$ cat src/rtl/conv_pkg.sv
// Shared geometry defaults for the 3x3 conv accelerator output path.
// Also holds the OFM collector FSM state encoding.
package conv_pkg;

    localparam int CONV_DATA_W = 25;
    localparam int CONV_OUT_W  = 16;
    localparam int CONV_TI     = 16;
    localparam int CONV_TILE_H = 5;
    localparam int CONV_N_TW   = 4;
    localparam int CONV_N_TH   = 13;
    localparam int CONV_N_CH   = 8;

    typedef enum logic [1:0] {
        ST_IDLE    = 2'd0,
        ST_COLLECT = 2'd1,
        ST_DONE    = 2'd2
    } ofm_state_e;

endpackage

$ cat src/rtl/ofm_requant.sv
// Combinational requantiser: round, arithmetic shift, optional ReLU, saturate.
// Ports: x (signed DATA_W), shift (0..DATA_W-1), relu, y (signed OUT_W).
module ofm_requant
    import conv_pkg::*;
#(
    parameter int DATA_W = CONV_DATA_W,
    parameter int OUT_W  = CONV_OUT_W
) (
    input  logic signed [DATA_W-1:0] x,
    input  logic        [4:0]        shift,
    input  logic                     relu,
    output logic signed [OUT_W-1:0]  y
);

    localparam logic signed [DATA_W:0] MAX_V =
        (DATA_W+1)'(2**(OUT_W-1) - 1);
    localparam logic signed [DATA_W:0] MIN_V = ~MAX_V;

    logic signed [DATA_W:0] xe;
    logic signed [DATA_W:0] rnd;
    logic signed [DATA_W:0] sum;
    logic signed [DATA_W:0] q;
    logic signed [DATA_W:0] y_w;

    always_comb begin
        xe  = {x[DATA_W-1], x};
        rnd = '0;
        if (shift != 5'd0)
            rnd = (DATA_W+1)'(1) << (shift - 5'd1);
        // One extra bit keeps x + half-LSB from overflowing.
        sum = xe + rnd;
        q   = sum >>> shift;
        if (relu && q[DATA_W])
            q = '0;
        if (q > MAX_V)
            y_w = MAX_V;
        else if (q < MIN_V)
            y_w = MIN_V;
        else
            y_w = q;
    end

    assign y = y_w[OUT_W-1:0];

endmodule

$ cat src/rtl/ofm_tile_collector.sv
// Collects the tiled two-row conv output stream into raster OFM addresses,
// requantises each pixel and issues up to two buffer writes per cycle.
// Ports: clk, rst_n, start, cfg_ch/shift/relu, ofm_port0/1 (+_v),
//        wr0/wr1 en/addr/data, busy, frame_done, proto_err.
module ofm_tile_collector
    import conv_pkg::*;
#(
    parameter int DATA_W = CONV_DATA_W,
    parameter int OUT_W  = CONV_OUT_W,
    parameter int TI     = CONV_TI,
    parameter int TILE_H = CONV_TILE_H,
    parameter int N_TW   = CONV_N_TW,
    parameter int N_TH   = CONV_N_TH,
    parameter int N_CH   = CONV_N_CH,
    localparam int OFM_W = TI * N_TW,
    localparam int OFM_H = TILE_H * N_TH,
    localparam int AW    = $clog2(N_CH * OFM_H * OFM_W),
    localparam int CHW   = $clog2(N_CH) + 1
) (
    input  logic                     clk,
    input  logic                     rst_n,
    input  logic                     start,
    input  logic        [CHW-1:0]    cfg_ch,
    input  logic        [4:0]        cfg_shift,
    input  logic                     cfg_relu,
    input  logic signed [DATA_W-1:0] ofm_port0,
    input  logic signed [DATA_W-1:0] ofm_port1,
    input  logic                     ofm_port0_v,
    input  logic                     ofm_port1_v,
    output logic                     wr0_en,
    output logic                     wr1_en,
    output logic        [AW-1:0]     wr0_addr,
    output logic        [AW-1:0]     wr1_addr,
    output logic        [OUT_W-1:0]  wr0_data,
    output logic        [OUT_W-1:0]  wr1_data,
    output logic                     busy,
    output logic                     frame_done,
    output logic                     proto_err
);

    localparam int CW  = (TI > 1) ? $clog2(TI) : 1;
    localparam int RW  = $clog2(TILE_H + 2);
    localparam int TWW = (N_TW > 1) ? $clog2(N_TW) : 1;
    localparam int THW = (N_TH > 1) ? $clog2(N_TH) : 1;

    ofm_state_e state, state_nxt;

    logic [CW-1:0]  c;
    logic [RW-1:0]  r;
    logic [TWW-1:0] tw;
    logic [THW-1:0] th;
    logic [CHW-1:0] ch;

    // strip_base = (ch*OFM_H + th*TILE_H)*OFM_W, row_off = r*OFM_W,
    // col_base = tw*TI; all stepped by constants.
    logic [AW-1:0] strip_base;
    logic [AW-1:0] row_off;
    logic [AW-1:0] col_base;

    logic [CHW-1:0] cfg_ch_q;
    logic [4:0]     cfg_shift_q;
    logic           cfg_relu_q;

    logic dual, collecting, bad_dual, accept, err;
    logic c_last, row_last, tw_last, th_last, ch_last;
    logic frame_end;
    logic [RW-1:0] r_inc;
    logic [AW-1:0] addr0, addr1;
    logic signed [OUT_W-1:0] q0, q1;

    always_comb begin
        dual       = ofm_port0_v & ofm_port1_v;
        collecting = (state == ST_COLLECT);
        r_inc      = r + (dual ? RW'(2) : RW'(1));
        bad_dual   = dual & ((r + RW'(1)) >= RW'(TILE_H));
        accept     = collecting & ~start & ofm_port0_v & ~bad_dual;
        // Any stray valid is flagged, including one colliding with start.
        err        = (ofm_port0_v | ofm_port1_v)
                   & (start | ~collecting
                      | (ofm_port1_v & ~ofm_port0_v) | bad_dual);
        c_last     = (c == CW'(TI - 1));
        row_last   = (r_inc >= RW'(TILE_H));
        tw_last    = (tw == TWW'(N_TW - 1));
        th_last    = (th == THW'(N_TH - 1));
        ch_last    = ((ch + CHW'(1)) == cfg_ch_q);
        frame_end  = accept & c_last & row_last
                   & tw_last & th_last & ch_last;
        addr0      = strip_base + row_off + col_base + AW'(c);
        addr1      = addr0 + AW'(OFM_W);
    end

    always_comb begin
        state_nxt = state;
        unique case (state)
            ST_IDLE: begin
                if (start) state_nxt = ST_COLLECT;
            end
            ST_COLLECT: begin
                if (start)          state_nxt = ST_COLLECT;
                else if (frame_end) state_nxt = ST_DONE;
            end
            ST_DONE: begin
                state_nxt = start ? ST_COLLECT : ST_IDLE;
            end
            default: state_nxt = ST_IDLE;
        endcase
    end

    always_ff @(posedge clk or negedge rst_n) begin
        if (!rst_n) state <= ST_IDLE;
        else        state <= state_nxt;
    end

    always_ff @(posedge clk or negedge rst_n) begin
        if (!rst_n) begin
            c           <= '0;
            r           <= '0;
            tw          <= '0;
            th          <= '0;
            ch          <= '0;
            strip_base  <= '0;
            row_off     <= '0;
            col_base    <= '0;
            cfg_ch_q    <= '0;
            cfg_shift_q <= '0;
            cfg_relu_q  <= 1'b0;
        end else if (start) begin
            c           <= '0;
            r           <= '0;
            tw          <= '0;
            th          <= '0;
            ch          <= '0;
            strip_base  <= '0;
            row_off     <= '0;
            col_base    <= '0;
            cfg_ch_q    <= cfg_ch;
            cfg_shift_q <= cfg_shift;
            cfg_relu_q  <= cfg_relu;
        end else if (accept) begin
            c <= c_last ? '0 : c + CW'(1);
            if (c_last) begin
                if (!row_last) begin
                    r       <= r_inc;
                    row_off <= row_off
                             + (dual ? AW'(2 * OFM_W) : AW'(OFM_W));
                end else begin
                    r       <= '0;
                    row_off <= '0;
                    if (!tw_last) begin
                        tw       <= tw + TWW'(1);
                        col_base <= col_base + AW'(TI);
                    end else begin
                        tw         <= '0;
                        col_base   <= '0;
                        // Strips of consecutive channels are contiguous.
                        strip_base <= strip_base + AW'(TILE_H * OFM_W);
                        if (!th_last) begin
                            th <= th + THW'(1);
                        end else begin
                            th <= '0;
                            ch <= ch + CHW'(1);
                        end
                    end
                end
            end
        end
    end

    ofm_requant #(.DATA_W(DATA_W), .OUT_W(OUT_W)) u_rq0 (
        .x     (ofm_port0),
        .shift (cfg_shift_q),
        .relu  (cfg_relu_q),
        .y     (q0)
    );

    ofm_requant #(.DATA_W(DATA_W), .OUT_W(OUT_W)) u_rq1 (
        .x     (ofm_port1),
        .shift (cfg_shift_q),
        .relu  (cfg_relu_q),
        .y     (q1)
    );

    always_ff @(posedge clk or negedge rst_n) begin
        if (!rst_n) begin
            wr0_en     <= 1'b0;
            wr1_en     <= 1'b0;
            wr0_addr   <= '0;
            wr1_addr   <= '0;
            wr0_data   <= '0;
            wr1_data   <= '0;
            busy       <= 1'b0;
            frame_done <= 1'b0;
            proto_err  <= 1'b0;
        end else begin
            wr0_en     <= accept;
            wr1_en     <= accept & dual;
            frame_done <= frame_end;
            if (accept) begin
                wr0_addr <= addr0;
                wr0_data <= q0;
            end
            if (accept && dual) begin
                wr1_addr <= addr1;
                wr1_data <= q1;
            end
            if (start)          busy <= 1'b1;
            else if (frame_end) busy <= 1'b0;
            if (start) proto_err <= err;
            else       proto_err <= proto_err | err;
        end
    end

endmodule
$ cat config.mk
export PLATFORM = ihp-sg13g2
export DESIGN_NAME = ofm_tile_collector
export DESIGN_NICKNAME = d
export VERILOG_FILES = /design/src/rtl/conv_pkg.sv /design/src/rtl/ofm_requant.sv /design/src/rtl/ofm_tile_collector.sv
export SDC_FILE = /design/constraint.sdc
export NUM_CORES = 1
export LEC_CHECK = 0
export ABC_AREA = 0
export BUFFER_PORTS_ARGS = -buffer_cell sg13g2_buf_2
export CORE_ASPECT_RATIO = 1.2
export CORE_MARGIN = 20
export CORE_UTILIZATION = 41
export CTS_BUF_LIST = sg13g2_buf_2 sg13g2_buf_4 sg13g2_buf_8
export CTS_CLUSTER_SIZE = 5
export DETAILED_ROUTE_END_ITERATION = 6
export HOLD_SLACK_MARGIN = 0.06
export SYNTH_ARGS = -nofsm -noshare
export SYNTH_HDL_FRONTEND = slang
export SYNTH_HIERARCHICAL = 1
export SYNTH_SLANG_ARGS = --single-unit
$ cat constraint.sdc
create_clock -name clk -period 3.5 [get_ports clk]
set_clock_uncertainty 0.2 [all_clocks]
set_input_delay 1.05 -clock clk [delete_from_list [all_inputs] [get_ports clk]]
set_output_delay 1.05 -clock clk [all_outputs]
set_load 0.05 [all_outputs]
$ cat ihp-sg13g2_excerpts/config.mk
# From ihp-sg13g2/config.mk (excerpt)
# The design's config.mk overrides what is set with ?=.
export DONT_USE_CELLS += \
sg13g2_lgcp_1 \
sg13g2_sighold \
sg13g2_slgcp_1 \
sg13g2_dfrbp_2
export CORE_MARGIN ?= 17.5
export PLACE_DENSITY ?= 0.65
export MIN_ROUTING_LAYER    ?= Metal2
export MAX_ROUTING_LAYER    ?= Metal5
$ cat ihp-sg13g2_excerpts/tech.lef
# From ihp-sg13g2/lef/sg13g2_tech.lef (excerpt)
LAYER Metal1
  TYPE ROUTING ;
  DIRECTION HORIZONTAL ;
  PITCH 0.42 ;
  WIDTH 0.16 ;
END Metal1
LAYER Metal2
  TYPE ROUTING ;
  DIRECTION VERTICAL ;
  PITCH 0.48 ;
  WIDTH 0.20 ;
END Metal2
LAYER Metal3
  TYPE ROUTING ;
  DIRECTION HORIZONTAL ;
  PITCH 0.42 ;
  WIDTH 0.20 ;
END Metal3
LAYER Metal4
  TYPE ROUTING ;
  DIRECTION VERTICAL ;
  PITCH 0.48 ;
  WIDTH 0.20 ;
END Metal4
LAYER Metal5
  TYPE ROUTING ;
  DIRECTION HORIZONTAL ;
  PITCH 0.42 ;
  WIDTH 0.20 ;
END Metal5
# From ihp-sg13g2/lef/sg13g2_stdcell.lef (excerpt)
SITE CoreSite
  CLASS CORE ;
  SIZE 0.48 BY 3.78 ;
END CoreSite
$ cat ihp-sg13g2_excerpts/setRC.tcl
# From ihp-sg13g2/setRC.tcl (excerpt)
# kohm/um and pF/um, for estimates until the routed wires are extracted.
set_layer_rc -layer Metal2 -resistance 2.53519E-03 -capacitance 1.69121E-04
set_layer_rc -layer Metal3 -resistance 1.54329E-03 -capacitance 1.82832E-04
set_layer_rc -layer Metal4 -resistance 6.31424E-04 -capacitance 1.66454E-04
set_layer_rc -layer Metal5 -resistance 6.84051E-04 -capacitance 8.57431E-05
set_wire_rc -signal -resistance 2.07259E-03 -capacitance 1.73072E-04
set_wire_rc -clock -resistance 2.48603E-03 -capacitance 1.44812E-04
$ cat ihp-sg13g2_excerpts/cells.lib
/* An excerpt, not the whole library; the values are those that the flow read. Cells: for some kinds
   of gate, the type with the most instances after synthesis (run 1). It also covers part of the
   worst setup path after layout (run 1). Some of that path's arcs have their delay table, with only
   the index points near the path's slews and loads. Where several tables fit an arc's edges, the
   slowest sets its delay; tables that set no delay on this path are left out. The other tables are
   samples, cut to their first index points. Other cells, attributes and tables are omitted. */
/* ihp-sg13g2/lib/sg13g2_stdcell_typ_1p20V_25C.lib */
library (sg13g2_stdcell_typ_1p20V_25C) {
  delay_model : table_lookup;
  capacitive_load_unit (1,pf);
  leakage_power_unit : "1pW";
  time_unit : "1ns";
  voltage_unit : "1V";
  nom_temperature : 25;
  nom_voltage : 1.2;
  operating_conditions (sg13g2_stdcell_typ_1p20V_25C) {
    process : 1;
    temperature : 25;
    voltage : 1.2;
  }
  power_lut_template (POWER_7x7ds1) {
    variable_1 : input_transition_time;
    variable_2 : total_output_net_capacitance;
  }
  lu_table_template (TIMING_DELAY_7x7ds1) {
    variable_1 : input_net_transition;
    variable_2 : total_output_net_capacitance;
  }
  cell (sg13g2_a21oi_1) {
    area : 9.072;
    cell_leakage_power : 114.477;
    pin (Y) {
      direction : "output";
      function : "!((A1*A2)+B1)";
      internal_power () {
        related_pin : "B1";
        rise_power (POWER_7x7ds1) {
          index_1 ("0.0186, 0.0966");
          index_2 ("0.001, 0.0234, 0.039");
          values ( \
            "0.00220478, 0.00264468, 0.0026041", \
            "0.00214634, 0.00240001, 0.00244723" \
          );
        }
      }
    }
    pin (A1) {
      direction : "input";
      capacitance : 0.00301392;
      rise_capacitance : 0.00298592;
      fall_capacitance : 0.00304192;
    }
    pin (A2) {
      direction : "input";
      capacitance : 0.00304949;
      rise_capacitance : 0.00309582;
      fall_capacitance : 0.00300316;
    }
    pin (B1) {
      direction : "input";
      capacitance : 0.00287829;
      rise_capacitance : 0.0029488;
      fall_capacitance : 0.00280779;
    }
  }
  cell (sg13g2_a221oi_1) {
    area : 14.5152;
    pin (Y) {
      direction : "output";
      function : "!((A1*A2)+(B1*B2)+C1)";
      timing () {
        related_pin : "A2";
        timing_sense : negative_unate;
        timing_type : combinational;
        when : "(A1 * !B1 * !B2 * !C1)";
        cell_fall (TIMING_DELAY_7x7ds1) {
          index_1 ("0.0186, 0.0966, 0.174");
          index_2 ("0.001, 0.0234");
          values ( \
            "0.0552026, 0.155315", \
            "0.0883934, 0.192661", \
            "0.112074, 0.226075" \
          );
        }
      }
    }
    pin (A1) {
      direction : "input";
      capacitance : 0.00296655;
      rise_capacitance : 0.00294125;
      fall_capacitance : 0.00299185;
    }
    pin (A2) {
      direction : "input";
      capacitance : 0.00300247;
      rise_capacitance : 0.00305076;
      fall_capacitance : 0.00295419;
    }
    pin (B1) {
      direction : "input";
      capacitance : 0.00292453;
      rise_capacitance : 0.00291621;
      fall_capacitance : 0.00293285;
    }
    pin (B2) {
      direction : "input";
      capacitance : 0.00302059;
      rise_capacitance : 0.00308525;
      fall_capacitance : 0.00295594;
    }
    pin (C1) {
      direction : "input";
      capacitance : 0.0028559;
      rise_capacitance : 0.00293337;
      fall_capacitance : 0.00277843;
    }
  }
  cell (sg13g2_and4_1) {
    area : 14.5152;
    pin (X) {
      direction : "output";
      function : "(A*B*C*D)";
      timing () {
        related_pin : "D";
        timing_sense : positive_unate;
        timing_type : combinational;
        cell_rise (TIMING_DELAY_7x7ds1) {
          index_1 ("0.0186, 0.0966");
          index_2 ("0.001, 0.0234, 0.039");
          values ( \
            "0.139669, 0.222515, 0.268042", \
            "0.167619, 0.250848, 0.296248" \
          );
        }
      }
    }
    pin (A) {
      direction : "input";
      capacitance : 0.00236977;
      rise_capacitance : 0.0023564;
      fall_capacitance : 0.00238314;
    }
    pin (B) {
      direction : "input";
      capacitance : 0.00249579;
      rise_capacitance : 0.00253026;
      fall_capacitance : 0.00246131;
    }
    pin (C) {
      direction : "input";
      capacitance : 0.00249119;
      rise_capacitance : 0.00253497;
      fall_capacitance : 0.00244741;
    }
    pin (D) {
      direction : "input";
      capacitance : 0.00249915;
      rise_capacitance : 0.00255237;
      fall_capacitance : 0.00244592;
    }
  }
  cell (sg13g2_buf_2) {
    area : 9.072;
    pin (X) {
      direction : "output";
      function : "A";
      timing () {
        related_pin : "A";
        timing_sense : positive_unate;
        timing_type : combinational;
        cell_rise (TIMING_DELAY_7x7ds1) {
          index_1 ("0.0186, 0.0966, 0.174, 0.3294");
          index_2 ("0.001, 0.0468");
          values ( \
            "0.0560683, 0.126202", \
            "0.0935084, 0.164723", \
            "0.117733, 0.190429", \
            "0.152792, 0.229717" \
          );
        }
      }
    }
    pin (A) {
      direction : "input";
      capacitance : 0.00261926;
      rise_capacitance : 0.002663;
      fall_capacitance : 0.00257552;
    }
  }
  cell (sg13g2_mux2_1) {
    area : 18.144;
    pin (X) {
      direction : "output";
      function : "(!S*A0)+(S*A1)";
      timing () {
        related_pin : "A0";
        timing_sense : positive_unate;
        timing_type : combinational;
        cell_fall (TIMING_DELAY_7x7ds1) {
          index_1 ("0.0186, 0.0966, 0.174");
          index_2 ("0.001, 0.0234");
          values ( \
            "0.0971854, 0.171616", \
            "0.128783, 0.204304", \
            "0.152721, 0.23051" \
          );
        }
      }
    }
    pin (A0) {
      direction : "input";
      capacitance : 0.00278055;
      rise_capacitance : 0.00282301;
      fall_capacitance : 0.00273808;
    }
    pin (A1) {
      direction : "input";
      capacitance : 0.00288461;
      rise_capacitance : 0.0029269;
      fall_capacitance : 0.00284232;
    }
    pin (S) {
      direction : "input";
      capacitance : 0.00505031;
      rise_capacitance : 0.00509659;
      fall_capacitance : 0.00500403;
    }
  }
  cell (sg13g2_nand2_1) {
    area : 7.2576;
    cell_leakage_power : 81.2456;
    pin (Y) {
      direction : "output";
      function : "!(A*B)";
    }
    pin (A) {
      direction : "input";
      capacitance : 0.00288593;
      rise_capacitance : 0.00292764;
      fall_capacitance : 0.00284422;
    }
    pin (B) {
      direction : "input";
      capacitance : 0.00297812;
      rise_capacitance : 0.00309603;
      fall_capacitance : 0.0028602;
    }
  }
  cell (sg13g2_nor2_1) {
    area : 7.2576;
    cell_leakage_power : 82.9235;
    pin (Y) {
      direction : "output";
      function : "!(A+B)";
    }
    pin (A) {
      direction : "input";
      capacitance : 0.00304068;
      rise_capacitance : 0.00301218;
      fall_capacitance : 0.00306918;
    }
    pin (B) {
      direction : "input";
      capacitance : 0.00291906;
      rise_capacitance : 0.00299277;
      fall_capacitance : 0.00284534;
    }
  }
  cell (sg13g2_nor4_2) {
    area : 21.7728;
    pin (Y) {
      direction : "output";
      function : "!(A+B+C+D)";
      timing () {
        related_pin : "C";
        timing_sense : negative_unate;
        timing_type : combinational;
        cell_rise (TIMING_DELAY_7x7ds1) {
          index_1 ("0.0186, 0.0966");
          index_2 ("0.001, 0.0468");
          values ( \
            "0.0914896, 0.366506", \
            "0.115165, 0.392629" \
          );
        }
      }
    }
    pin (A) {
      direction : "input";
      capacitance : 0.00575888;
      rise_capacitance : 0.00569235;
      fall_capacitance : 0.0058254;
    }
    pin (B) {
      direction : "input";
      capacitance : 0.00571716;
      rise_capacitance : 0.00569981;
      fall_capacitance : 0.0057345;
    }
    pin (C) {
      direction : "input";
      capacitance : 0.00567206;
      rise_capacitance : 0.00570015;
      fall_capacitance : 0.00564397;
    }
    pin (D) {
      direction : "input";
      capacitance : 0.00553397;
      rise_capacitance : 0.00571868;
      fall_capacitance : 0.00534926;
    }
  }
  cell (sg13g2_o21ai_1) {
    area : 9.072;
    cell_leakage_power : 126.64;
    pin (Y) {
      direction : "output";
      function : "!((A1+A2)*B1)";
      internal_power () {
        related_pin : "B1";
        rise_power (POWER_7x7ds1) {
          index_1 ("0.0186, 0.0966");
          index_2 ("0.001, 0.0234, 0.039");
          values ( \
            "0.00172614, 0.00224959, 0.00224182", \
            "0.00156982, 0.00200902, 0.00204874" \
          );
        }
      }
    }
    pin (A1) {
      direction : "input";
      capacitance : 0.00337155;
      rise_capacitance : 0.00346418;
      fall_capacitance : 0.00327892;
    }
    pin (A2) {
      direction : "input";
      capacitance : 0.0033406;
      rise_capacitance : 0.00352754;
      fall_capacitance : 0.00315366;
    }
    pin (B1) {
      direction : "input";
      capacitance : 0.00320963;
      rise_capacitance : 0.00329962;
      fall_capacitance : 0.00311964;
    }
  }
  cell (sg13g2_or4_1) {
    area : 14.5152;
    pin (X) {
      direction : "output";
      function : "(A+B+C+D)";
      timing () {
        related_pin : "A";
        timing_sense : positive_unate;
        timing_type : combinational;
        cell_fall (TIMING_DELAY_7x7ds1) {
          index_1 ("0.0186, 0.0966, 0.174");
          index_2 ("0.001, 0.0234");
          values ( \
            "0.186325, 0.273292", \
            "0.21251, 0.299456", \
            "0.231399, 0.318971" \
          );
        }
      }
    }
    pin (A) {
      direction : "input";
      capacitance : 0.00258785;
      rise_capacitance : 0.00260102;
      fall_capacitance : 0.00257468;
    }
    pin (B) {
      direction : "input";
      capacitance : 0.00249715;
      rise_capacitance : 0.00253225;
      fall_capacitance : 0.00246206;
    }
    pin (C) {
      direction : "input";
      capacitance : 0.00246439;
      rise_capacitance : 0.00251537;
      fall_capacitance : 0.00241342;
    }
    pin (D) {
      direction : "input";
      capacitance : 0.00238229;
      rise_capacitance : 0.00248657;
      fall_capacitance : 0.00227801;
    }
  }
}
# Word level (Yosys, flattened, before mapping)
# Cells that the tools add are included.
# word_totals
n_memories	0
romBits	0
elab_cells	147
ram_bits	0
latchBits	0
regBits	146
output_inout_bits	69
input_bits	65
# classes
n_reduce_logical	16
mux	55
add_sub_neg	16
eq_ne	8
bitwise_logic	22
shift	3
n_mul	0
div	0
n_lt_le_gt_ge	6
# op_table
operator	count
16-bit two-way mux	18
26-bit two-way mux	3
4-bit two-way mux	15
25-bit by 26-bit adder with 26-bit output	2
26-bit by 16-bit greater-than comparator with 1-bit output (second input constant)	2
26-bit by 16-bit < comparator with 1-bit output (second input constant)	2
26-bit by 5-bit >>> shifter with 26-bit output	2
16-bit adder	2
1-bit by 5-bit << shifter with 26-bit output (first input constant)	1
2-bit two-way mux	9
16-bit by 4-bit adder with 16-bit output	1
16-bit by 5-bit adder with 16-bit output (second input constant)	1
16-bit by 7-bit adder with 16-bit output (second input constant)	1
16-bit by 8-bit adder with 16-bit output	1
16-bit by 9-bit adder with 16-bit output (second input constant)	1
1-bit bitwise AND	13
4-bit by 1-bit adder with 4-bit output (second input constant)	3
3-bit two-way mux	4
2-bit nonzero test	6
4-bit == test (second input constant)	2
8-bit two-way mux	1
3-bit >= comparator (second input constant)	2
2-bit case mux with 3 select lines	1
1-bit OR	5
other kinds (18)	28

# Depth between registers and ports, before layout
# Gate-level depths: netlist (run 1).
# depth
word_depth	13
mapped_depth	21
mapped_depth_nobuf	15

# Cells and area by module
# Netlist (run 1), hierarchy kept.
# by_module_without_submodules
module	area_each_um2	seq_area_each_um2	instances	cells_each
ofm_requant	8977.0	0.0	2	851
ofm_tile_collector	12087.3	6368.5	1	661

# Worst setup path before layout (run 1)
# Ideal clock, no wire load.
# synth_timing
path_kind	input to register
from	input port ofm_port0[10]
to	register wr0_data[14]
n_path_buf	4
t_arrival_ns	3.297
path_slack_ns	-0.121
required_ns	3.177
stages	19
setup_ns	0.123
cell_sequence	buf_4 nor2b_1 a22oi_1 mux2_1 a221oi_1 buf_2 and4_1 a221oi_1 buf_4 or2_2 mux2_1 a22oi_1 and4_1 a21oi_1 nor4_2 or2_1 buf_2 a21oi_1 mux2_1
# synth_via
elab_chain_cells	7
elab_cells_between_ends	8
cone_classes	1 x add/sub; 2 x order compare; 1 x shift; 3 x mux; 1 x reduce/logical
# synth_rtl
item	line	source
start, declared	ofm_tile_collector.sv:26	input logic signed [DATA_W-1:0] ofm_port0,
25-bit by 26-bit adder with 26-bit output *	ofm_requant.sv:31	sum = xe + rnd;
26-bit by 5-bit >>> shifter with 26-bit output *	ofm_requant.sv:32	q = sum >>> shift;
1-bit logical AND	ofm_requant.sv:33	if (relu && q[DATA_W])
26-bit two-way mux *	ofm_requant.sv:33	
26-bit by 16-bit < comparator with 1-bit output	ofm_requant.sv:37	else if (q < MIN_V)
16-bit two-way mux	ofm_requant.sv:37	
16-bit two-way mux *	ofm_requant.sv:35	if (q > MAX_V)
via q0[14]	ofm_tile_collector.sv:69	logic signed [OUT_W-1:0] q0, q1;
end signal, assigned	ofm_tile_collector.sv:200	wr0_data <= q0;
end, declared	ofm_tile_collector.sv:34	output logic [OUT_W-1:0] wr0_data,
# Mark *: on every way through the listed nets, which the timed path passes. The rest lies on a longest branch.
# A chain may end at the register's enable or synchronous reset.

# Final worst setup path (run 1)
# layout_timing
from	input port ofm_port1[10]
to	register wr1_data[9]
# layout_via
elab_chain_cells	7
elab_cells_between_ends	8
cone_classes	1 x add/sub; 2 x order compare; 1 x shift; 3 x mux; 1 x reduce/logical
# layout_rtl
item	line	source
start, declared	ofm_tile_collector.sv:27	input logic signed [DATA_W-1:0] ofm_port1,
25-bit by 26-bit adder with 26-bit output *	ofm_requant.sv:31	
26-bit by 5-bit >>> shifter with 26-bit output *	ofm_requant.sv:32	
1-bit logical AND	ofm_requant.sv:33	
26-bit two-way mux *	ofm_requant.sv:33	
26-bit by 16-bit < comparator with 1-bit output	ofm_requant.sv:37	
16-bit two-way mux	ofm_requant.sv:37	
16-bit two-way mux *	ofm_requant.sv:35	
via q1[9]	ofm_tile_collector.sv:69	
end signal, assigned	ofm_tile_collector.sv:204	wr1_data <= q1;
end, declared	ofm_tile_collector.sv:35	output logic [OUT_W-1:0] wr1_data,
# Marked as above.

# Cells and area after synthesis (run 1), for the excerpt's cell types
# synth_cells_by_type
lib_cell	count	area_um2
o21ai_1	245	2222.6
nor2_1	232	1683.8
nand2_1	196	1422.5
a21oi_1	187	1696.5
mux2_1	126	2286.1
a221oi_1	57	827.4
buf_2	41	372.0
and4_1	23	333.8
or4_1	16	232.2
nor4_2	11	239.5
types not in the excerpt (33)	1229	18724.9
all cells	2363	30041.3

# Slew, load and delay along the final worst setup path (run 1)
# Loads are pin plus wire capacitance. Wire resistance can move a delay away from a plain table lookup.
# layout_launch
path_kind	input to register
input_arrival_ns	1.0500
# layout_arcs
lib_cell	arc	edge_in_out	input_wire_delay_ns	input_slew_ns	fanout	output_load_pF	arc_delay_ns
buf_16	A->X	rise->rise	0.0002	0.0003	7	0.0315	0.0530
nor2b_2	B_N->Y	rise->rise	0.0006	0.0207	2	0.0068	0.0966
a22oi_1	A2->Y	rise->fall	0.0001	0.0544	1	0.0053	0.0811
mux2_1	A1->X	fall->fall	0.0000	0.0688	1	0.0048	0.1303
a221oi_1	A1->Y	fall->rise	0.0000	0.0414	1	0.0096	0.1926
buf_2	A->X	rise->rise	0.0002	0.1846	4	0.0154	0.1430
and4_1	D->X	rise->rise	0.0001	0.0473	3	0.0145	0.1998
a221oi_1	A2->Y	rise->fall	0.0002	0.0832	4	0.0165	0.1542
o21ai_1	A1->Y	fall->rise	0.0002	0.1395	1	0.0053	0.1372
buf_2	A->X	rise->rise	0.0000	0.0956	5	0.0215	0.1248
nand3_1	C->Y	rise->fall	0.0001	0.0554	2	0.0118	0.1358
and3_1	B->X	fall->fall	0.0002	0.1267	1	0.0040	0.1198
nor2b_2	B_N->Y	fall->fall	0.0000	0.0268	1	0.0070	0.0818
or4_1	A->X	fall->fall	0.0001	0.0338	1	0.0081	0.2190
nor4_2	C->Y	fall->rise	0.0001	0.0565	3	0.0198	0.2161
buf_2	A->X	rise->rise	0.0000	0.2183	2	0.0103	0.1427
o21ai_1	A1->Y	rise->fall	0.0002	0.0401	1	0.0060	0.0756
a21o_1	A2->X	fall->fall	0.0001	0.0607	1	0.0066	0.1337
mux2_1	A0->X	fall->fall	0.0001	0.0371	1	0.0022	0.1088
# layout_path_end
t_arrival_ns	3.5986
required_ns	3.4900
path_slack_ns	-0.1086

==> run metrics, run 1 <==
Well Taps 0; WL/cell 27.6 um; Most common cell on crit path buf_2; fin crit share 103%; DRC 0; top_reg_cell synth dfrbpq_1; VDD IR max 4.02 mV; vias per cell 6.67; Non-Filler Instances 3035; DRT Pass-1 Iters 5; clock sinks 130; Hold Crit Class register to register; global-route wire length before repair 128 mm; top-area cell type share of the netlist area 21.2%; Max clock buf depth 3; CTS tree built; Crit. End Element register; Worst Reg-to-Reg Cells 22; Core ar. 71800 um^2; # hold bufs at CTS 0; Worst-Skew Late Latency 0.31 ns; GRT Total Usage between 10% and 20%; register area share after synthesis 21.2%; Die W between 200 and 300 um; r2r endpoint wr0_data[7]$_DFFE_PN0P_; Critical Path Start Type input port; cell area after layout 35700 um^2; DRT Wirelength approximately 84 mm; status finished with violations; H-tree Lvls 5; max-fanout violation count 1; Initial Utilization 41.8%; CP top delay family simple AND/OR/NAND/NOR gates; grt total ovfl 0; initial antenna violation count 0; critical path fanouts, max 7; Syn Inst Count 2363; most common cell in the netlist o21ai_1; Hold Slack approximately 0.077 ns; Setup TNS Final -1.83 ns; via count 20200; Critical Path AT 3.60 ns; synthesis-stage register bit count 130; crit path time final around 3.6 ns; Hold Vio Cnt, Final 0; WS Path Type input port to register; DP Cell Count 2927; Post-synth top cells 245 x o21ai_1, 232 x nor2_1, 196 x nand2_1, 187 x a21oi_1, 144 x buf_1; CTS Buf Count slightly below 50; GP Congestion roughly 0.52; Rows 77; clock-pin slew on the worst setup and hold paths 0.02 ns; Slew HR roughly 84%; # Max-Cap Violations 0; max-slew violation count 0; vias in the first global route about 19000; worst-margin pin slew 0.403 ns; cell type with the largest total area after synthesis dfrbpq_1; failing checks fanout limit, setup timing; I/O pins 134; Die Ht 337 um; die area a little under 100000 um^2; # diodes 0; Synth Area per Inst 12.7 um^2; Routed Antenna Nets 0; IO buf count 133; layout cell share with drive strength beyond 1 12.4%; Power per Cell Area 173 nW/um^2; # nets final 3100; hold path depth 2; Leakage 2420 nW; Layout area overhead 18.9%; FF-to-FF Start cfg_shift_q[3]$_DFFE_PN0P_; estimated wirelength of the detail-placed design 68.7 mm; root buffer cell buf_8; syn nets approximately 2400; top cells by area, synth dfrbpq_1 21%, mux2_1 7.6%, o21ai_1 7.4%; reg2reg setup slack 0.01 ns; Worst Hold End wr1_addr[8]$_DFFE_PN0P_; largest net degree at the start of global routing 17; CP required 3.49 ns; Synth cell types 43; # setup viols final 30; RSZ-0062 raised after global routing true; Placed Area 33800 um^2; Critical Path, Cell by Cell buf_16 > nor2b_2 > a22oi_1 > mux2_1 > a221oi_1 > buf_2 > and4_1 > a221oi_1 > o21ai_1 > buf_2 > nand3_1 > and3_1 > nor2b_2 > or4_1 > nor4_2 > buf_2 > o21ai_1 > a21o_1 > mux2_1; Yosys warning total 5; Worst Slack Setup Final -0.109 ns; CP max-delay cell or4_1; Hold Crit Start wr1_addr[8]$_DFFE_PN0P_; Iter 0 DRT Violations approximately 1700; Slowest Stage Delay on Critical Path about 0.22 ns; WP buf/inv 4; Fmax 277 MHz; Post-Syn Area about 30000 um^2
through the flow:
stage          setup slack (ns)  utilization (%)  total power, mW
2_1_floorplan           -0.0451                -             3.90
3_3_place_gp             -0.355             47.1             4.55
3_5_place_dp             -0.428             47.1             4.58
4_1_cts                0.000825             49.1             6.15
5_1_grt                  -0.196             49.7             6.46
6_report                 -0.109             49.7             6.16
area by class of cell:
| class | instances | area [um^2] |
|---|---|---|
| clock buffer | 49 | 1160 |
| inverter | 77 | 432 |
| timing repair buffer | 871 | 7110 |
| sequential | 130 | 6370 |
| multi-input combinational | 1906 | 20600 |
| fill | 4437 | 36100 |
| clock inverter | 2 | 10.9 |
worst min-delay path: stages, from the launching register on:
cell	delay, ns
dfrbpq_1	0.17
nand2_1	0.04
o21ai_1	0.04
logic make-up (layout without fill, tap and decap cells):
kind of cell,count (synthesis),count (layout),synth area share [%]
flops,130,130,21.2
mux,143,143,9.71
compound gates,614,614,20.9
xor+xnor,133,133,6.43
buf+inv,327,999,10.7
simple gates,1016,1016,31.1
registers in the layout, indices dropped and copies added (netlist names):
signal       flops
row_off         10
state            2
cfg_shift_q      5
wr1_addr        16
cfg_ch_q         4
frame_done       1
wr0_data        16
wr1_en           1
c                4
col_base        12
cfg_relu_q       1
th               4
ch               4
r                3
wr0_en           1
tw               2
wr1_data        16
proto_err        1
strip_base      10
wr0_addr        16
busy             1
layer usage:
| layer | vias up | share of wire (%) | wire length [um] | track usage (%) |
|---|---|---|---|---|
| Metal1 | 9777 | - | - | - |
| Metal4 | 13 | 11 | 9260 | 0.959 |
| Metal5 | - | 0.094 | 79 | 0 |
| Metal3 | 1242 | 40 | 33100 | 15.5 |
| Metal2 | 9204 | 49 | 41300 | 29.5 |
report_power, final:
| group | switching, mW | internal, mW |
|---|---|---|
| registers | 0.111 | 2.29 |
| clock network | 0.506 | 1.02 |
| logic | 1.35 | 0.881 |
| total | 1.97 | 4.20 |
layout by cell type, fill, tap and decap left out, drive strengths merged, types with 57 or more instances in the layout:
cell	n
a21oi	195
xnor2	99
inv	79
a21o	76
dfrbpq	130
nand2	197
mux2	127
nand3	72
a221oi	57
buf	920
nor2	248
o21ai	245
nor3	89
how the worst max path moves through the flow:
stage	from	endpoint	slack, ns	depth (start not counted)
floorplan	ofm_port0[10]	wr0_data[14]$_DFFE_PN0P_	-0.05	19
global placement	ofm_port0[2]	wr0_data[13]$_DFFE_PN0P_	-0.36	19
finish	ofm_port1[10]	wr1_data[9]$_DFFE_PN0P_	-0.11	19
global route	ofm_port0[10]	wr0_data[4]$_DFFE_PN0P_	-0.20	21
detailed placement	ofm_port0[2]	wr0_data[3]$_DFFE_PN0P_	-0.43	17
CTS	ofm_port0[10]	wr0_data[13]$_DFFE_PN0P_	0.0008	20
timing repair:
action	in CTS	in global routing
setup endpoints to repair	30	30
pin swaps	29	55
setup buffers	36	27
resized for setup	9	42
Power figures use the tool's default switching activity.
==> run 2: changes to the inputs <==
ABC_AREA = 1   (was 0)
CORE_UTILIZATION = 45   (was 41)
PLACE_DENSITY = 0.66   (was not set)
==> run 2 against run 1 <==
  * Synthesized cell count decreased by 20%
  * Non-clock buffer count is 174 lower
  * Flip-flop and latch count did not move
  * Critical path depth up 21
  * Hold slack improved by 0.012 ns
  * Power fell by 1.1%
  * Die area down 29%
  * First-iteration DRC count down 48%
  * Wire length decreased by 35%
  * The run still ends with fanout limit, setup timing unresolved
==> run metrics, run 2 <==
largest net degree at the start of global routing 17; via count ~15000; CTS tree built; vias per cell 5.73; DRT Wirelength 54.2 mm; max-fanout violation count 1; I/O pins 134; root buffer cell buf_8; cell area after layout 28200 um^2; cell type with the largest total area after synthesis dfrbpq_1; Most common cell on crit path nand2_2; vias in the first global route 14200; Post-synth top cells 378 x nand2_1, 204 x nor2_1, 199 x inv_1, 170 x nand3_1; Worst Reg-to-Reg Cells 41; Critical Path AT 4.05 ns; max-slew violation count 0; WL/cell 21.3 um; RSZ-0062 raised after global routing true; Slew HR 88.5%; # setup viols final 30; hold path depth 2; Well Taps 0; Yosys warning total 5; Setup TNS Final -16.15 ns; status finished with violations; GP Congestion around 0.5; grt total ovfl 0; # hold bufs at CTS 0; Worst Slack Setup Final -0.569 ns; Fmax 246 MHz; Syn Inst Count roughly 1900; Placed Area around 25000 um^2; CP top delay family simple AND/OR/NAND/NOR gates; DRC 0; WS Path Type input port to register; CP max-delay cell o21ai_1; fin crit share 116%; WP buf/inv 4; initial antenna violation count 0; top-area cell type share of the netlist area 28.6%; FF-to-FF Start cfg_shift_q[1]$_DFFE_PN0P_; commonest cells after routing, fill and taps aside 532 x buf_1, 299 x nand2_1, 199 x inv_1; Rows 63; VDD IR max 5.19 mV; Leakage about 1400 nW; r2r endpoint wr1_data[10]$_DFFE_PN0P_; GRT Total Usage 10.1%; # diodes 0; Max clock buf depth 3; CP required 3.48 ns; Hold Crit Class register to register; Layout area overhead 26.4%; Iter 0 DRT Violations 866; # Max-Cap Violations 0; CTS Buf Count 49; Hold Vio Cnt, Final 0; Worst Hold End wr1_addr[15]$_DFFE_PN0P_; Power per Cell Area 216 nW/um^2; layout cell share with drive strength beyond 1 roughly 17%; top cells by area, synth dfrbpq_1 29%, nand2_1 12%, nand3_1 6.9%; H-tree Lvls 5; Hold Slack roughly 0.09 ns; most common cell in the netlist nand2_1; syn nets between 1500 and 2000; Slowest Stage Delay on Critical Path about 0.17 ns; crit path time final 4.07 ns; Synth cell types 35; estimated wirelength of the detail-placed design 42.1 mm; Core ar. 48200 um^2; fillers between 2000 and 3000; register area share after synthesis 28.6%; Critical Path Start Type input port; critical path fanouts, max 5; commonest non-fill, non-tap cell in the layout buf_1; Worst-Skew Late Latency 0.30 ns; worst-margin pin slew 0.289 ns; IO buf count about 130; Post-Syn Area 22300 um^2; reg2reg setup slack -0.48 ns; Die Ht 284 um; global-route wire length before repair 85.8 mm; Initial Utilization 46.2%; die area around 69000 um^2; synthesis-stage register bit count 130; Hold Crit Start wr1_addr[15]$_DFFE_PN0P_; # nets final 2610; Core Util, Final 58.4%; top_reg_cell synth dfrbpq_1; clock-pin slew on the worst setup and hold paths approximately 0.020 ns; failing checks fanout limit, setup timing; Die W 243 um; Routed Antenna Nets 0; Crit. End Element register; DRT Pass-1 Iters 5; clock sinks 130; Synth Area per Inst 11.8 um^2
-- run 2: cell types whose count changed after synthesis, moves of 52 or more --
cell,previous run,this run
a21o_1,75,8
a221oi_1,57,5
buf_1,144,33
inv_1,73,199
mux2_1,126,44
nand2_1,196,378
nand2_2,1,77
nand3_1,72,170
o21ai_1,245,145
-- run 2: logic make-up after synthesis --
kind of cell,count (synthesis),share of synthesized area [%]
simple gates,1020,38.1
compound gates,317,13.3
buf+inv,298,11.5
flops,130,28.6
xor+xnor,76,4.95
mux,44,3.58
-- run 2: area by class of cell --
class / count / area [um^2] / share of cell area, %
multi-input cells: 1457 / 13800 / 48.9
inverters: 210 / 1170 / 4.17
flip-flops and latches: 130 / 6370 / 22.6
clock buffers: 49 / 1160 / 4.10
clock inverters: 2 / 10.9 / 0.0386
repair buffers: 697 / 5680 / 20.2
-- run 2: per-stage QoR --
stage	instances	total power [mW]	setup slack (ns)
final	2545	6.10	-0.569
after global routing	2545	6.38	-0.859
after CTS	2540	6.06	-0.412
after detailed placement	2326	4.44	-0.784
after global placement	2326	4.42	-0.747
after floorplan	1885	3.87	-0.341
-- run 2: report_power, final --
group,switching [mW],internal [mW]
clock network,0.498,1.02
logic,1.28,0.737
registers,0.142,2.42
total,1.92,4.18
-- run 2: layer usage --
layer / share of wire, % / global-route usage, % / routed length (um) / vias up
Metal1: - / - / - / 7531
Metal4: 5.7 / 0.430 / 3100 / 2
Metal5: 0.022 / 0 / 12 / -
Metal3: 39 / 14.2 / 21000 / 491
Metal2: 55 / 27.3 / 30100 / 6565
-- run 2: worst max-delay path by stage --
stage                      start                       end  slack [ns]  cells past startpoint
detailed placement  ofm_port1[1]  wr1_data[13]$_DFFE_PN0P_       -0.78                     38
finish              ofm_port1[0]  wr1_data[10]$_DFFE_PN0P_       -0.57                     40
floorplan           ofm_port0[0]  wr0_data[14]$_DFFE_PN0P_       -0.34                     36
global placement    ofm_port1[0]  wr1_data[13]$_DFFE_PN0P_       -0.75                     37
CTS                 ofm_port0[0]   wr0_data[2]$_DFFE_PN0P_       -0.41                     37
global route        ofm_port0[1]   wr0_data[2]$_DFFE_PN0P_       -0.86                     41
-- run 2: worst register-to-register path: cells and delay by family (launching register included) --
| kind | cells | stage delay [ns] |
|---|---|---|
| AND/OR/NAND/NOR | 33 | 2.54 |
| buffers and inverters | 5 | 0.50 |
| AO/OA/AOI/OAI | 2 | 0.29 |
| flip-flops | 1 | 0.24 |
| multiplexers | 1 | 0.10 |
-- run 2: repair_timing --
item	CTS	global route
pin swaps	46	63
setup endpoints to repair	30	30
gates cloned	0	0
setup buffers	165	22
gates resized for setup	68	52
==> run 3: changes to the inputs <==
CAP_MARGIN = 40   (was not set)
CORE_UTILIZATION = 57   (was 45)
PLACE_DENSITY = 0.81   (was 0.66)
==> run 3 against run 2 <==
  * The run still ends with fanout limit, setup timing unresolved
  * Power is 1.4% higher
  * Global-route usage is 3.8 points higher
  * Maximum frequency is 9.5% lower
  * Clock power hardly changed
  * Hold slack better by 0.0020 ns
  * Sequential share of layout area is 0.35 points lower
==> run metrics, run 3 (synthesized netlist as in run 2, its figures left out) <==
status finished with violations; failing checks fanout limit, setup timing; fraction of power consumed by the clock network between 20% and 30%; clock-pin slew on the worst setup and hold paths 0.03 ns; fin crit share 129%; VDD IR max 4.12 mV; Non-Filler Instances between 2000 and 3000; Worst Slack Setup Final -0.999 ns; Critical Path Start Type input port; DRT Wirelength 61.4 mm; # hold bufs at CTS 0; Leakage 811 nW; CP max-delay cell o21ai_1; Die Ht 257 um; Metal2 wire length ~31 mm; root buffer cell buf_8; crit path time final 4.50 ns; DRT Pass-1 Iters 5; hold path depth 2; critical path fanouts, max 2; vias in the first global route around 15000; CTS tree built; Placement Setup Slack -0.795 ns; GP Congestion 0.510; worst-margin pin slew approximately 0.29 ns; H-tree Lvls 5; CP top delay family buffers and inverters; Net Sw Frac 32.3%; # nets final ~2700; WP depth 40; Power per Cell Area between 200 and 250 nW/um^2; vias per cell 6.14; Critical Path AT ~4.5 ns; Die W 220 um; commonest cells after routing, fill and taps aside 584 x buf_1, 293 x nand2_1, 195 x inv_1; Worst Reg-to-Reg Cells roughly 40; WL Metal4 approximately 8.3 mm; Internal 4.19 mW; Well Taps 0; largest net degree at the start of global routing 17; Layout area overhead 28.4%; # Max-Cap Violations 0; WL/cell between 20 and 25 um; Routed Antenna Nets 0; grt total ovfl 0; Core ar. between 30000 and 40000 um^2; Slew HR 88.4%; Most common cell on crit path buf_1; DRC 0; DP Cell Count 2315; layout cell share with drive strength beyond 1 17.4%; I/O pins between 100 and 150; Rows 56; initial antenna violation count 0; Worst-Skew Late Latency 0.30 ns; # setup viols final 30; Crit. End Element register; CP required 3.47 ns; GRT Total Usage 14.0%; max-slew violation count 0; Metal3 WL post-DR between 20 and 25 mm; estimated wirelength of the detail-placed design 40.8 mm; Fmax roughly 220 MHz; Tot Pwr just over 6 mW; Initial Utilization about three fifths; RSZ-0062 raised after global routing true; via count 16000; clock sinks 130; WS Path Type input port to register; Switch Pwr between 1.5 and 2 mW; IO buf count ~130; Comb pwr share 33.6%; Iter 0 DRT Violations 1338; max-fanout violation count 1; Hold Vio Cnt, Final 0; die area 56600 um^2; commonest non-fill, non-tap cell in the layout buf_1; Slowest Stage Delay on Critical Path 0.15 ns; global-route wire length before repair 93.4 mm; portion of total power attributed to sequential cells between 40% and 50%; Max clock buf depth 3; CTS Buf Count 49; Hold Crit Class register to register; WP buf/inv 18; # diodes 0
[run 3: final cells by class]
type                    count  area (um^2)
multi-input cells        1457        13800
flip-flops and latches    130         6370
clock buffers              49         1160
fillers                  1693         9490
inverters                 210         1180
repair buffers            753         6080
clock inverters             2         10.9
[run 3: what timing repair did]
item / 4_1_cts / 5_1_grt
pin swaps: 72 / 68
setup endpoints to repair: 30 / 32
resized for setup: 73 / 65
setup buffers: 235 / 41
[run 3: worst reg2reg max path: cells and delay by family (launching register included)]
kind / cells / stage delay [ns]
buf+inv: 18 / 1.36
mux: 1 / 0.13
flops: 1 / 0.19
simple gates: 14 / 1.32
compound gates: 7 / 0.91
xor+xnor: 1 / 0.14
[run 3: layer usage]
layer   part of all wire (%)  global-route usage, %  up-vias
Metal1                     -                      -     7641
Metal2                    51                   38.1     7174
Metal3                    35                   17.3     1147
Metal4                    14                   3.29       13
Metal5                  0.16                      0        -
[run 3: through the flow]
stage | TNS [ns] | instance area (um^2) | util (%) | hold slack [ns]
floorplan | -9.39 | 22300 | - | 0.0611
global placement | -19.10 | 25100 | 65.9 | 0.0803
detailed placement | -22.64 | 25100 | 65.9 | 0.0824
CTS | -10.67 | 28300 | 74.2 | 0.0911
global route | -29.31 | 28600 | 75.1 | 0.114
finish | -23.54 | 28600 | 75.1 | 0.0915
[run 3: power groups by stage]
stage,Sequential (mW),Combinational (mW),Clock [mW]
after floorplan,2.88,0.991,0
after global placement,2.56,1.82,0
after detailed placement,2.57,1.86,0
after CTS,2.56,1.96,1.55
after global routing,2.59,2.24,1.63
final,2.57,2.08,1.54
[run 3: path summary, 6_finish.rpt]
| check | startpoint | to | slack [ns] |
|---|---|---|---|
| min reg2reg | proto_err$_DFF_PN0_ | proto_err$_DFF_PN0_ | 0.09 |
| min | proto_err$_DFF_PN0_ | proto_err$_DFF_PN0_ | 0.09 |
| max | ofm_port0[0] | wr0_data[8]$_DFFE_PN0P_ | -1.0 |
| max reg2reg | cfg_shift_q[2]$_DFFE_PN0P_ | wr0_data[8]$_DFFE_PN0P_ | -0.87 |
| max in group asynchronous | rst_n | wr1_data[15]$_DFFE_PN0P_ | 1.54 |
| min in group asynchronous | rst_n | col_base[13]$_DFFE_PN0P_ | 0.81 |
